[src/rtl/mips_multicycle_ctrl.sv]
// Multi-cycle MIPS control FSM: fetch/decode/execute/memory/write-back sequencing
// with mem_ready wait states. Define MC_JUMP_EN to add the j instruction (JUMP state).
module mips_multicycle_ctrl (
  input  logic       clk,
  input  logic       rst,
  input  logic [5:0] op,
  input  logic       mem_ready,
  output logic       pc_write,
  output logic       pc_write_cond,
  output logic       i_or_d,
  output logic       mem_read,
  output logic       mem_write,
  output logic       ir_write,
  output logic       mem_to_reg,
  output logic       reg_dst,
  output logic       reg_write,
  output logic       alu_src_a,
  output logic [1:0] alu_src_b,
  output logic [1:0] alu_op,
  output logic [1:0] pc_source,
  output logic       instr_done,
  output logic       illegal_op,
  output logic [3:0] state
);

  localparam logic [3:0] S_IDLE   = 4'd0;
  localparam logic [3:0] S_FETCH  = 4'd1;
  localparam logic [3:0] S_DECODE = 4'd2;
  localparam logic [3:0] S_MEMADR = 4'd3;
  localparam logic [3:0] S_MEMRD  = 4'd4;
  localparam logic [3:0] S_MEMWB  = 4'd5;
  localparam logic [3:0] S_MEMWR  = 4'd6;
  localparam logic [3:0] S_EXEC   = 4'd7;
  localparam logic [3:0] S_ALUWB  = 4'd8;
  localparam logic [3:0] S_BRANCH = 4'd9;
`ifdef MC_JUMP_EN
  localparam logic [3:0] S_JUMP   = 4'd10;
  localparam logic [5:0] OP_J     = 6'b000010;
`endif

  localparam logic [5:0] OP_RTYPE = 6'b000000;
  localparam logic [5:0] OP_BEQ   = 6'b000100;
  localparam logic [5:0] OP_LW    = 6'b100011;
  localparam logic [5:0] OP_SW    = 6'b101011;

  logic [3:0] state_q, state_d;
  logic [5:0] op_q, op_d;

  // DECODE dispatch; an unsupported opcode falls back to FETCH and is flagged illegal.
  function automatic logic [3:0] decode_next(input logic [5:0] opcode);
    logic [3:0] nxt;
    case (opcode)
      OP_LW, OP_SW: nxt = S_MEMADR;
      OP_RTYPE:     nxt = S_EXEC;
      OP_BEQ:       nxt = S_BRANCH;
`ifdef MC_JUMP_EN
      OP_J:         nxt = S_JUMP;
`endif
      default:      nxt = S_FETCH;
    endcase
    return nxt;
  endfunction

  // State and latched-opcode registers.
  always_ff @(posedge clk or posedge rst) begin
    if (rst) begin
      state_q <= S_IDLE;
      op_q    <= 6'd0;
    end else begin
      state_q <= state_d;
      op_q    <= op_d;
    end
  end

  // Next-state logic.
  always_comb begin
    state_d = state_q;
    op_d    = op_q;
    case (state_q)
      S_IDLE: state_d = S_FETCH;
      S_FETCH: begin
        if (mem_ready) begin
          state_d = S_DECODE;
        end else begin
          state_d = S_FETCH;
        end
      end
      S_DECODE: begin
        state_d = decode_next(op);
        op_d    = op;
      end
      S_MEMADR: begin
        if (op_q == OP_LW) begin
          state_d = S_MEMRD;
        end else if (op_q == OP_SW) begin
          state_d = S_MEMWR;
        end else begin
          state_d = S_IDLE;
        end
      end
      S_MEMRD: begin
        if (mem_ready) begin
          state_d = S_MEMWB;
        end else begin
          state_d = S_MEMRD;
        end
      end
      S_MEMWR: begin
        if (mem_ready) begin
          state_d = S_FETCH;
        end else begin
          state_d = S_MEMWR;
        end
      end
      S_MEMWB:  state_d = S_FETCH;
      S_EXEC:   state_d = S_ALUWB;
      S_ALUWB:  state_d = S_FETCH;
      S_BRANCH: state_d = S_FETCH;
`ifdef MC_JUMP_EN
      S_JUMP:   state_d = S_FETCH;
`endif
      default:  state_d = S_IDLE;
    endcase
  end

  // Control outputs decoded from the registered state (FETCH strobes gated by mem_ready).
  always_comb begin
    pc_write      = 1'b0;
    pc_write_cond = 1'b0;
    i_or_d        = 1'b0;
    mem_read      = 1'b0;
    mem_write     = 1'b0;
    ir_write      = 1'b0;
    mem_to_reg    = 1'b0;
    reg_dst       = 1'b0;
    reg_write     = 1'b0;
    alu_src_a     = 1'b0;
    alu_src_b     = 2'b00;
    alu_op        = 2'b00;
    pc_source     = 2'b00;
    instr_done    = 1'b0;
    illegal_op    = 1'b0;
    case (state_q)
      S_FETCH: begin
        mem_read  = 1'b1;
        alu_src_b = 2'b01;
        ir_write  = mem_ready;
        pc_write  = mem_ready;
      end
      S_DECODE: begin
        alu_src_b = 2'b11;
        if (decode_next(op) == S_FETCH) begin
          illegal_op = 1'b1;
        end else begin
          illegal_op = 1'b0;
        end
      end
      S_MEMADR: begin
        alu_src_a = 1'b1;
        alu_src_b = 2'b10;
      end
      S_MEMRD: begin
        mem_read = 1'b1;
        i_or_d   = 1'b1;
      end
      S_MEMWB: begin
        reg_write  = 1'b1;
        mem_to_reg = 1'b1;
        instr_done = 1'b1;
      end
      S_MEMWR: begin
        mem_write  = 1'b1;
        i_or_d     = 1'b1;
        instr_done = mem_ready;
      end
      S_EXEC: begin
        alu_src_a = 1'b1;
        alu_op    = 2'b10;
      end
      S_ALUWB: begin
        reg_write  = 1'b1;
        reg_dst    = 1'b1;
        instr_done = 1'b1;
      end
      S_BRANCH: begin
        alu_src_a     = 1'b1;
        alu_op        = 2'b01;
        pc_write_cond = 1'b1;
        pc_source     = 2'b01;
        instr_done    = 1'b1;
      end
`ifdef MC_JUMP_EN
      S_JUMP: begin
        pc_write   = 1'b1;
        pc_source  = 2'b10;
        instr_done = 1'b1;
      end
`endif
      default: begin
        pc_write = 1'b0;
      end
    endcase
  end

  assign state = state_q;

endmodule

[config.mk]
export PLATFORM = ihp-sg13g2
export DESIGN_NAME = mips_multicycle_ctrl
export DESIGN_NICKNAME = d
export VERILOG_FILES = /design/src/rtl/mips_multicycle_ctrl.sv
export SDC_FILE = /design/constraint.sdc
export NUM_CORES = 1
export LEC_CHECK = 0
export ABC_AREA = 0
export BUFFER_PORTS_ARGS = -buffer_cell sg13g2_buf_2
export CORE_AREA = 18 18 81 84
export CTS_CLUSTER_SIZE = 5
export DETAILED_ROUTE_END_ITERATION = 10
export DIE_AREA = 0 0 99 102
export GPL_ROUTABILITY_DRIVEN = 0
export PLACE_DENSITY = 0.57
export SYNTH_ARGS = -nofsm -noshare
export SYNTH_HDL_FRONTEND = slang
export SYNTH_SLANG_ARGS = --single-unit
[constraint.sdc]
create_clock -name clk -period 1.6 [get_ports clk]
set_clock_uncertainty 0.05 [all_clocks]
set_input_delay 0.32 -clock clk [delete_from_list [all_inputs] [get_ports clk]]
set_output_delay 0.32 -clock clk [all_outputs]
set_load 0.05 [all_outputs]
==> key figures, run 1 <==
Clock network
  • Clock-pin slew of the registers on the worst-case setup and hold paths: 50 ps
  • Clk buf depth: 2
  • Number of buffers inserted by hold repair at cts: 0
  • CTS Sinks: 10
  • Library cell used as clock root buffer: buf_2
  • Worst skew pair latency: 160 ps
  • TritonCTS clock tree: done
  • H-tree depth: 1
  • Number of buffers added by the clock tree synthesis step: 3
  • Post-CTS Repair Setup Buffers: 0
  • Post-CTS sizing: 0

Placement
  • Instance count after placement with tap cells included: 109
  • Number of buffer cells added on primary ports: 29
  • Detailed placer's ending HPWL: 2.26 mm
  • Placed standard-cell area: 1440 um2
  • Worst slack after detailed placement: 281 ps

Setup path
  • Signal arrival time at the worst endpoint: 1050 ps
  • Critical-path cell list: buf_2 > nand2_1 > nor2_1 > or2_1 > buf_2
  • Cell at the slowest stage of the critical path: dfrbpq_1
  • Largest stage delay on the critical path: 260 ps
  • Capturing element type of the critical path: output port
  • Most frequent cell on the critical path: buf_2
  • Kind of launch point of the worst setup path: register
  • Worst Path Required: 1230 ps
  • Buffers and inverters on the worst path: 2
  • Top cell family by delay on the critical path: simple AND/OR/NAND/NOR gates
  • Critical path peak fanout: 8
  • Worst setup path category: reg2out

Yosys
  • Area leader, netlist: dfrbpq_1
  • Most used flip-flop cell after synthesis: dfrbpq_1
  • Area share of the leading cell type in the synthesized netlist: 41.2%
  • Number of distinct library cells after synthesis: 27
  • Mean instance size in the synthesized netlist: 14.7 um2
  • Number of synthesis warnings: 1
  • Top area cells in the synthesized netlist: dfrbpq_1 (41%), mux2_1 (9.1%), nor2_1 (6.1%), nand2b_1 (4.6%), nand3_1 (3.8%)
  • Post-synthesis sequential area ratio: 41.2%
  • FF+latch count, synth: 10
  • Total nets after synthesis: 90
  • Mapped cell area: 1190 um2
  • Gate count of the mapped netlist: 81

Floorplanning
  • Chip Height: 102 um
  • Initial Util: 29.7%
  • Top Ports: 31
  • Chip width: 99 um
  • Number of tap instances: 0
  • Total Die Area: 10100 um2
  • Cell row count: 17
  • Core area: 4010 um2

Hold path
  • Hold crit path type: reg2reg

STA
  • Setup_tns: 0 ps
  • Final count of negative-setup-slack endpoints: 0
  • Shortest clock period the worst path allows after layout: 1420 ps
  • Slew Viols, Final: 0
  • Setup repair after global routing missed its margin: no
  • Hold slack final: 241 ps
  • Final hold vios: 0
  • Tcrit/Tclk final: 88.8%
  • Worst Max-Slew Pin Slew: 239 ps
  • Worst Setup Slack, final: 178 ps
  • Normalized max-slew margin: 90.4%
  • Max-fanout violation count: 0
  • Achievable Freq: 703 MHz

Drt
  • Residual DRC count: 0
  • Via Count: 638
  • Detailed Route WL: 2.72 mm
  • Wire length per cell: 24.3 um
  • Antenna-violating nets left: 0
  • Pre-Repair DR Iteration Count: 2
  • DR vias/cell: 5.70
  • Detailed Route Iter0 Violations: 22

Global routing
  • Largest net degree at the start of global routing: 9
  • Antenna violations before repair: 0
  • Remaining global-route overflow: 0
  • Number of global-route vias before repair: 694
  • Global-route wire length before repair: 4.23 mm
  • Total Routing Usage GR: 3.82%

Power
  • Power share of the clock group: 7.5%
  • Final Total Pwr: 1.13 mW
  • P per Cell Area: 766 nW/um2
  • Net Switching: 0.431 mW
  • Peak supply drop: 4.42 mV
  • Combinational share of power: 45.8%
  • Reg power frac: 46.7%
  • Proportion of total power due to net switching: 38.2%
  • Leakage power of the design: 164 nW
  • Design internal power: 0.696 mW

Layout
  • Nets: 123
  • FILL cells: 273
  • Layout area overhead: 23.6%
  • Finished Layout Cells: 112
  • Antenna cells: 0
  • Post-Layout Inst Area: 1470 um2
  • Fraction of layout cells with a size suffix above 1: 34.8%
  • Fin util: 36.7%

Run status
  • Outcome: finished, final reports clean

Job
  • Number of max-cap violations: 0
## cell type report
cell class	count	area [um2]	area share (%)
Tie cell	1	7.26	0.493
Multi-Input combinational cell	59	617	41.9
Sequential cell	10	490	33.3
Inverter	4	21.8	1.48
Timing Repair Buffer	35	308	21.0
Clock buffer	3	27.2	1.85
## worst register-to-register path: stages, from the launching register on
cell and delay, ps:
dfrbpq_1 230, buf_1 130, nor2_2 120, nand2_2 110, buf_1 170, mux2_1 160
## cell families after synthesis
family	after synthesis	synth area share (%)
simple gates	42	32.5
buf+inv	11	7.01
compound gates	10	8.38
flops	10	41.2
mux	6	9.15
xor+xnor	1	1.22
other cells	1	0.610
## layer usage
metal / up-vias / track usage [%] / wire, um
Metal2: 296 / 7.99 / 1240
Metal3: 2 / 7.28 / 1480
Metal1: 340 / - / -
Metal5: - / 0 / 0
Metal4: 0 / 0 / 2
## flip-flops by register name, indices dropped and copies added, names as in the netlist
name and count:
op_q 6, state 4
## Yosys cell counts, types with 2 or more instances
cell      count
inv_1         4
a21o_1        2
nor3_1        2
buf_2         2
buf_1         4
nand3_1       5
dfrbpq_1     10
or2_1         2
nand2_1       5
and2_1        2
o21ai_1       5
mux2_1        6
nand2b_1      6
nor2_1       10
nor4_1        3
a21oi_1       2
## power by group through the flow
stage / combinational [mW] / clock, mW / sequential (mW)
CTS: 0.521 / 0.0863 / 0.529
global placement: 0.513 / 0 / 0.532
global route: 0.555 / 0.100 / 0.537
floorplan: 0.372 / 0 / 0.546
detailed placement: 0.517 / 0 / 0.533
finish: 0.517 / 0.0844 / 0.527
## final timing paths
path,startpoint,to,slack (ps),cells after the start
hold reg to reg,op_q[4]$_DFFE_PP0P_,op_q[4]$_DFFE_PP0P_,240,2
hold / removal,op_q[4]$_DFFE_PP0P_,op_q[4]$_DFFE_PP0P_,240,2
max in group asynchronous,rst,op_q[4]$_DFFE_PP0P_,860,3
min in group asynchronous,rst,op_q[3]$_DFFE_PP0P_,340,2
setup reg to reg,state[2]$_DFF_PP0_,op_q[1]$_DFFE_PP0P_,510,5
setup / recovery,state[1]$_DFF_PP0_,alu_src_a,180,5
## cells in the final DEF (no fill, tap or decap), drive strengths merged, types with 3 or more instances in the layout
cell    Yosys  layout
nand2b      6       6
inv         4       4
nand3       5       5
nor4        3       3
o21ai       5       5
nor2       11      11
dfrbpq     10      10
nand2       6       6
mux2        6       6
buf         7      38
No activity file was read; power rests on OpenSTA's default activity.
==> run 2, diff against run 1 <==
--- a/config.mk
+++ b/config.mk
@@ -6,13 +6,14 @@
 export NUM_CORES = 1
 export LEC_CHECK = 0
 export ABC_AREA = 0
-export BUFFER_PORTS_ARGS = -buffer_cell sg13g2_buf_2
 export CORE_AREA = 18 18 81 84
 export CTS_CLUSTER_SIZE = 5
 export DETAILED_ROUTE_END_ITERATION = 10
 export DIE_AREA = 0 0 99 102
+export DONT_BUFFER_PORTS = 1
 export GPL_ROUTABILITY_DRIVEN = 0
-export PLACE_DENSITY = 0.57
+export GPL_TIMING_DRIVEN = 0
+export PLACE_DENSITY = 0.48
 export SYNTH_ARGS = -nofsm -noshare
 export SYNTH_HDL_FRONTEND = slang
 export SYNTH_SLANG_ARGS = --single-unit
==> constraint.sdc (replaced) <==
create_clock -name clk -period 1.82 [get_ports clk]
set_clock_uncertainty 0.05 [all_clocks]
set_input_delay 0.364 -clock clk [delete_from_list [all_inputs] [get_ports clk]]
set_output_delay 0.364 -clock clk [all_outputs]
set_load 0.05 [all_outputs]
==> run 2 against run 1 <==
Net effect:
- flip-flop and latch count did not move
- wire length fell by 8.2%
- count of clock-buffer cells in the layout did not move
- setup slack got worse by 100 ps
- via count shrank 15%
- critical path depth down 1
- combinational power is 20% lower
- largest cell class unchanged
- sequential share of layout area up 3.8 points
- power shrank 13%
- worst hold slack gained 5.6 ps
- global-route usage shrank 0.22 points
- non-clock buffer count is 23 lower
==> key figures, run 2 (same netlist as run 1, synthesis figures left out) <==
Drt
  • Residual DRC count: 0
  • Wire length per cell: 28.0 um
  • Detailed Route WL: 2.50 mm
  • Via Count: 543
  • Pre-Repair DR Iteration Count: 4
  • Antenna-violating nets left: 0
  • Wire length on Metal2: 1.44 mm
  • DR vias/cell: 6.10
  • Detailed Route Iter0 Violations: 31
  • Metal4 routed wirelength: 15 um
  • Detail Route Metal3 WL: 1.04 mm
  • Top layer reached by signal wires: Metal4

Floorplanning
  • Total Die Area: 10100 um2
  • Core area: 4010 um2
  • Number of tap instances: 0
  • Initial Util: 29.7%
  • Top Ports: 31
  • Chip width: 99 um
  • Chip Height: 102 um
  • Cell row count: 17

Clock network
  • Number of buffers added by the clock tree synthesis step: 3
  • H-tree depth: 1
  • Number of buffers inserted by hold repair at cts: 0
  • TritonCTS clock tree: done
  • CTS Sinks: 10
  • Worst skew pair latency: 150 ps
  • Library cell used as clock root buffer: buf_2
  • Clk buf depth: 2
  • Clock-pin slew of the registers on the worst-case setup and hold paths: 50 ps

Global routing
  • Antenna violations before repair: 0
  • Remaining global-route overflow: 0
  • Number of global-route vias before repair: 568
  • Largest net degree at the start of global routing: 10
  • Total Routing Usage GR: 3.60%
  • Global-route wire length before repair: 3.90 mm

Placement
  • Detailed placer's ending HPWL: 2.12 mm
  • Placed standard-cell area: 1220 um2
  • Number of buffer cells added on primary ports: 0
  • Instance count after placement with tap cells included: 85

Power
  • Leakage power of the design: 171 nW
  • P per Cell Area: 730 nW/um2
  • Peak supply drop: 3.77 mV
  • Combinational share of power: 42.1%
  • Proportion of total power due to net switching: 38.2%
  • Power share of the clock group: 7.6%
  • Reg power frac: 50.3%
  • Net Switching: 0.374 mW
  • Design internal power: 0.605 mW

Layout
  • Antenna cells: 0
  • FILL cells: 277
  • Post-Layout Inst Area: 1340 um2
  • Number of flip-flops in the largest register: 6
  • Nets: 100
  • Top register by number of flip-flops: op_q
  • Finished Layout Cells: 89
  • Fraction of layout cells with a size suffix above 1: 32.6%
  • Layout area overhead: 12.7%
  • Top library cells by usage in the layout, fill and taps aside: nor2_2 (7), mux2_1 (6), buf_2 (6), dfrbpq_1 (6)
  • Leading cell type in the layout, fill and taps excluded: nor2_2

Setup path
  • Worst Path Required: 1410 ps
  • Worst setup path category: reg2out
  • Capturing element type of the critical path: output port
  • Flop2flop setup slack: 580 ps
  • Most frequent cell on the critical path: buf_2
  • Cell at the slowest stage of the critical path: nor3_1
  • Critical path peak fanout: 8
  • Largest stage delay on the critical path: 530 ps
  • Signal arrival time at the worst endpoint: 1330 ps
  • Critical-path cell list: buf_2 > buf_2 > xnor2_1 > nor3_1
  • Kind of launch point of the worst setup path: register

STA
  • Final count of negative-setup-slack endpoints: 0
  • Setup_tns: 0 ps
  • Worst Max-Slew Pin Slew: 681 ps
  • Setup repair after global routing missed its margin: no
  • Achievable Freq: 574 MHz
  • Tcrit/Tclk final: 95.7%
  • Max-fanout violation count: 0
  • Final hold vios: 0
  • Normalized max-slew margin: 72.9%
  • Slew Viols, Final: 0
  • Shortest clock period the worst path allows after layout: 1740 ps

Hold path
  • Hold crit path type: reg2reg

Job
  • Number of max-cap violations: 0

Run status
  • Outcome: finished, final reports clean
[run 2: changes by cell type in the layout (fill, tap and decap cells not counted), moves of 3 or more]
cell | previous run | this run
buf_2 | 33 | 6
buf_4 | 0 | 3
dfrbpq_1 | 10 | 6
dfrbpq_2 | 0 | 4
nor2_1 | 8 | 4
nor2_2 | 3 | 7
[run 2: layer usage]
layer	GRT usage, %	vias up
Metal2	9.54	247
Metal1	-	292
Metal4	0	0
Metal3	5.28	4
Metal5	0	-
[run 2: worst max-delay path: cells and delay by family, from the launching register on]
kind          cells  cell delay [ps]
simple gates      1              530
flops             1              290
buf+inv           2              270
xor+xnor          1               80
[run 2: final timing paths]
kind,start,to,depth (start not counted)
setup / recovery,state[0]$_DFF_PP0_,mem_read,4
hold / removal,op_q[4]$_DFFE_PP0P_,op_q[4]$_DFFE_PP0P_,2
setup reg to reg,state[1]$_DFF_PP0_,state[3]$_DFF_PP0_,5
hold reg to reg,op_q[4]$_DFFE_PP0P_,op_q[4]$_DFFE_PP0P_,2
max in group asynchronous,rst,op_q[2]$_DFFE_PP0P_,2
min in group asynchronous,rst,op_q[5]$_DFFE_PP0P_,1
[run 2: repair_timing]
| item | CTS | global route |
|---|---|---|
| gates resized for setup | 9 | 14 |
| cloned | 0 | 0 |
| pin swaps | 1 | 4 |
| endpoints found under the setup margin | 9 | 12 |
| setup buffers | 0 | 1 |
[run 2: cell type report]
class / instances / area (um2) / share of cell area (%)
buffer: 7 / 92.5 / 6.90
clock buffer: 3 / 27.2 / 2.03
inverter: 4 / 21.8 / 1.62
multi-input combinational: 59 / 657 / 49.0
sequential: 10 / 497 / 37.1
tie: 1 / 7.26 / 0.541
timing repair buffer: 5 / 38.1 / 2.84
[run 2: power groups by stage]
stage | registers [mW] | logic (mW) | clock network (mW)
finish | 0.493 | 0.412 | 0.0746
global route | 0.504 | 0.443 | 0.0850
CTS | 0.493 | 0.386 | 0.0765
global placement | 0.495 | 0.362 | 0
floorplan | 0.480 | 0.323 | 0
detailed placement | 0.496 | 0.374 | 0
[run 2: metrics by stage]
step	power (mW)	util [%]	hold slack, ps	setup WS (ps)
CTS	0.955	31.8	249	1.20
finish	0.979	33.4	247	78.7
floorplan	0.803	-	213	91.8
detailed placement	0.870	30.4	234	-157
global placement	0.856	29.7	234	-27.8
global route	1.03	33.4	271	2.07
==> run 3, diff against run 2 <==
--- a/config.mk
+++ b/config.mk
@@ -6,14 +6,15 @@
 export NUM_CORES = 1
 export LEC_CHECK = 0
 export ABC_AREA = 0
-export CORE_AREA = 18 18 81 84
+export CORE_AREA = 20 20 83 86
 export CTS_CLUSTER_SIZE = 5
 export DETAILED_ROUTE_END_ITERATION = 10
-export DIE_AREA = 0 0 99 102
+export DIE_AREA = 0 0 103 106
 export DONT_BUFFER_PORTS = 1
 export GPL_ROUTABILITY_DRIVEN = 0
 export GPL_TIMING_DRIVEN = 0
 export PLACE_DENSITY = 0.48
+export SLEW_MARGIN = 10
 export SYNTH_ARGS = -nofsm -noshare
 export SYNTH_HDL_FRONTEND = slang
 export SYNTH_SLANG_ARGS = --single-unit
==> run 3 against run 2 <==
Net effect:
- setup slack gained 15 ps
- final area shrank 2.4%
- utilization grew 1.2 points
- via count grew 0.55%
- critical endpoint is now reg_dst
- sequential share of layout area grew 0.93 points
- non-clock buffer count shrank 1
- fmax grew 0.85%
- largest cell class unchanged
- largest power group unchanged
==> key figures, run 3 (same netlist as run 1, synthesis figures left out) <==
Global routing
  • Number of global-route vias before repair: 534
  • Total Routing Usage GR: 3.48%
  • Antenna violations before repair: 0
  • Largest net degree at the start of global routing: 10
  • Global-route wire length before repair: 3.93 mm
  • Remaining global-route overflow: 0

Placement
  • Number of buffer cells added on primary ports: 0
  • Detailed placer's ending HPWL: 2.16 mm
  • Placed standard-cell area: 1220 um2

Clock network
  • Library cell used as clock root buffer: buf_2
  • Number of buffers added by the clock tree synthesis step: 3
  • Worst skew pair latency: 160 ps
  • H-tree depth: 1
  • TritonCTS clock tree: done
  • Clock-pin slew of the registers on the worst-case setup and hold paths: 60 ps
  • Clk buf depth: 2
  • CTS Sinks: 10

Layout
  • Fraction of layout cells with a size suffix above 1: 28.4%
  • Top register by number of flip-flops: op_q
  • Number of flip-flops in the largest register: 6
  • Post-Layout Inst Area: 1310 um2
  • Layout area overhead: 9.91%
  • Antenna cells: 0
  • Top library cells by usage in the layout, fill and taps aside: buf_2 (7), mux2_1 (6), nor2_1 (6), dfrbpq_1 (6)
  • Nets: 99
  • Leading cell type in the layout, fill and taps excluded: buf_2

Floorplanning
  • Core area: 3770 um2
  • Chip width: 103 um
  • Number of tap instances: 0
  • Top Ports: 31
  • Cell row count: 16
  • Total Die Area: 10900 um2
  • Initial Util: 31.5%
  • Chip Height: 106 um

Drt
  • Detailed Route Iter0 Violations: 11
  • Via Count: 546
  • Detailed Route WL: 2.65 mm
  • Residual DRC count: 0
  • DR vias/cell: 6.20
  • Antenna-violating nets left: 0
  • Wire length per cell: 30.1 um
  • Pre-Repair DR Iteration Count: 4

Setup path
  • Critical R2R Launch: state[2]$_DFF_PP0_
  • Signal arrival time at the worst endpoint: 1310 ps
  • Worst setup path category: reg2out
  • Worst Path Required: 1410 ps
  • Kind of launch point of the worst setup path: register
  • Beginning of the critical path: state[1]$_DFF_PP0_
  • Capturing element type of the critical path: output port
  • Critical path peak fanout: 8

Hold path
  • Hold path startpoint: op_q[4]$_DFFE_PP0P_
  • Hold crit path type: reg2reg

STA
  • Worst Max-Slew Pin Slew: 736 ps
  • Setup repair after global routing missed its margin: no
  • Shortest clock period the worst path allows after layout: 1730 ps
  • Achievable Freq: 579 MHz
  • Slew Viols, Final: 0
  • Normalized max-slew margin: 70.6%
  • Tcrit/Tclk final: 94.9%
  • Max-fanout violation count: 0
  • Final count of negative-setup-slack endpoints: 0
  • Final hold vios: 0
  • Hold slack final: 251 ps

Power
  • Power share of the clock group: 8.0%
  • Design internal power: 0.594 mW
  • P per Cell Area: 735 nW/um2
  • Proportion of total power due to net switching: 38.2%
  • Net Switching: 0.367 mW
  • Leakage power of the design: 159 nW
  • Combinational share of power: 40.6%
  • Peak supply drop: 5.16 mV
  • Reg power frac: 51.4%

Job
  • Number of max-cap violations: 0

Run status
  • Outcome: finished, final reports clean
## run 3: critical path, cell delays in order, from the launching register on
cell and delay [ps]:
dfrbpq_2 270, buf_2 120, buf_1 150, nor3_1 620
## run 3: power by group through the flow
stage	clock, mW	sequential (mW)	combinational [mW]
floorplan	0	0.480	0.323
global placement	0	0.497	0.360
detailed placement	0	0.495	0.374
CTS	0.0818	0.495	0.381
global route	0.0897	0.503	0.420
finish	0.0767	0.494	0.391
## run 3: final cells by class
type                            instances  area (um2)
Buffer                                  7        81.6
Clock buffer                            3        27.2
Fill cell                             252        2470
Inverter                                4        21.8
Multi-Input combinational cell         59         637
Sequential cell                        10         497
Tie cell                                1        7.26
Timing Repair Buffer                    4        36.3
## run 3: repair_timing
item | in CTS | in global routing
endpoints found under the setup margin | 10 | 12
pin swaps | 1 | 2
setup buffers | 0 | 0
resized for setup | 9 | 9
gates cloned | 0 | 0
hold buffers | 0 | 0
## run 3: worst paths after layout
kind                                        to  cells after the start  slack (ps)
setup / recovery                       reg_dst                      3          90
hold / removal             op_q[4]$_DFFE_PP0P_                      2         250
setup reg to reg            state[2]$_DFF_PP0_                      4         410
hold reg to reg            op_q[4]$_DFFE_PP0P_                      2         250
max in group asynchronous  op_q[3]$_DFFE_PP0P_                      2        1100
min in group asynchronous   state[2]$_DFF_PP0_                      1         330
## run 3: layer usage
| layer | routed length, um | vias up | track usage (%) |
|---|---|---|---|
| Metal1 | - | 293 | - |
| Metal2 | 1580 | 249 | 9.43 |
| Metal3 | 1040 | 4 | 5.13 |
| Metal4 | 20 | 0 | 0 |
| Metal5 | 0 | - | 0 |
## run 3: through the flow
step	TNS, ps	worst slack (ps)	cells	total power [mW]	utilization (%)
after detailed placement	-662	-185	85	0.869	32.3
after global placement	-156	-56.2	81	0.857	31.5
after floorplan	0	91.8	81	0.803	-
final	0	93.3	88	0.962	34.7
after CTS	-33.2	-18.9	88	0.958	33.7
after global routing	0	14.6	88	1.01	34.7
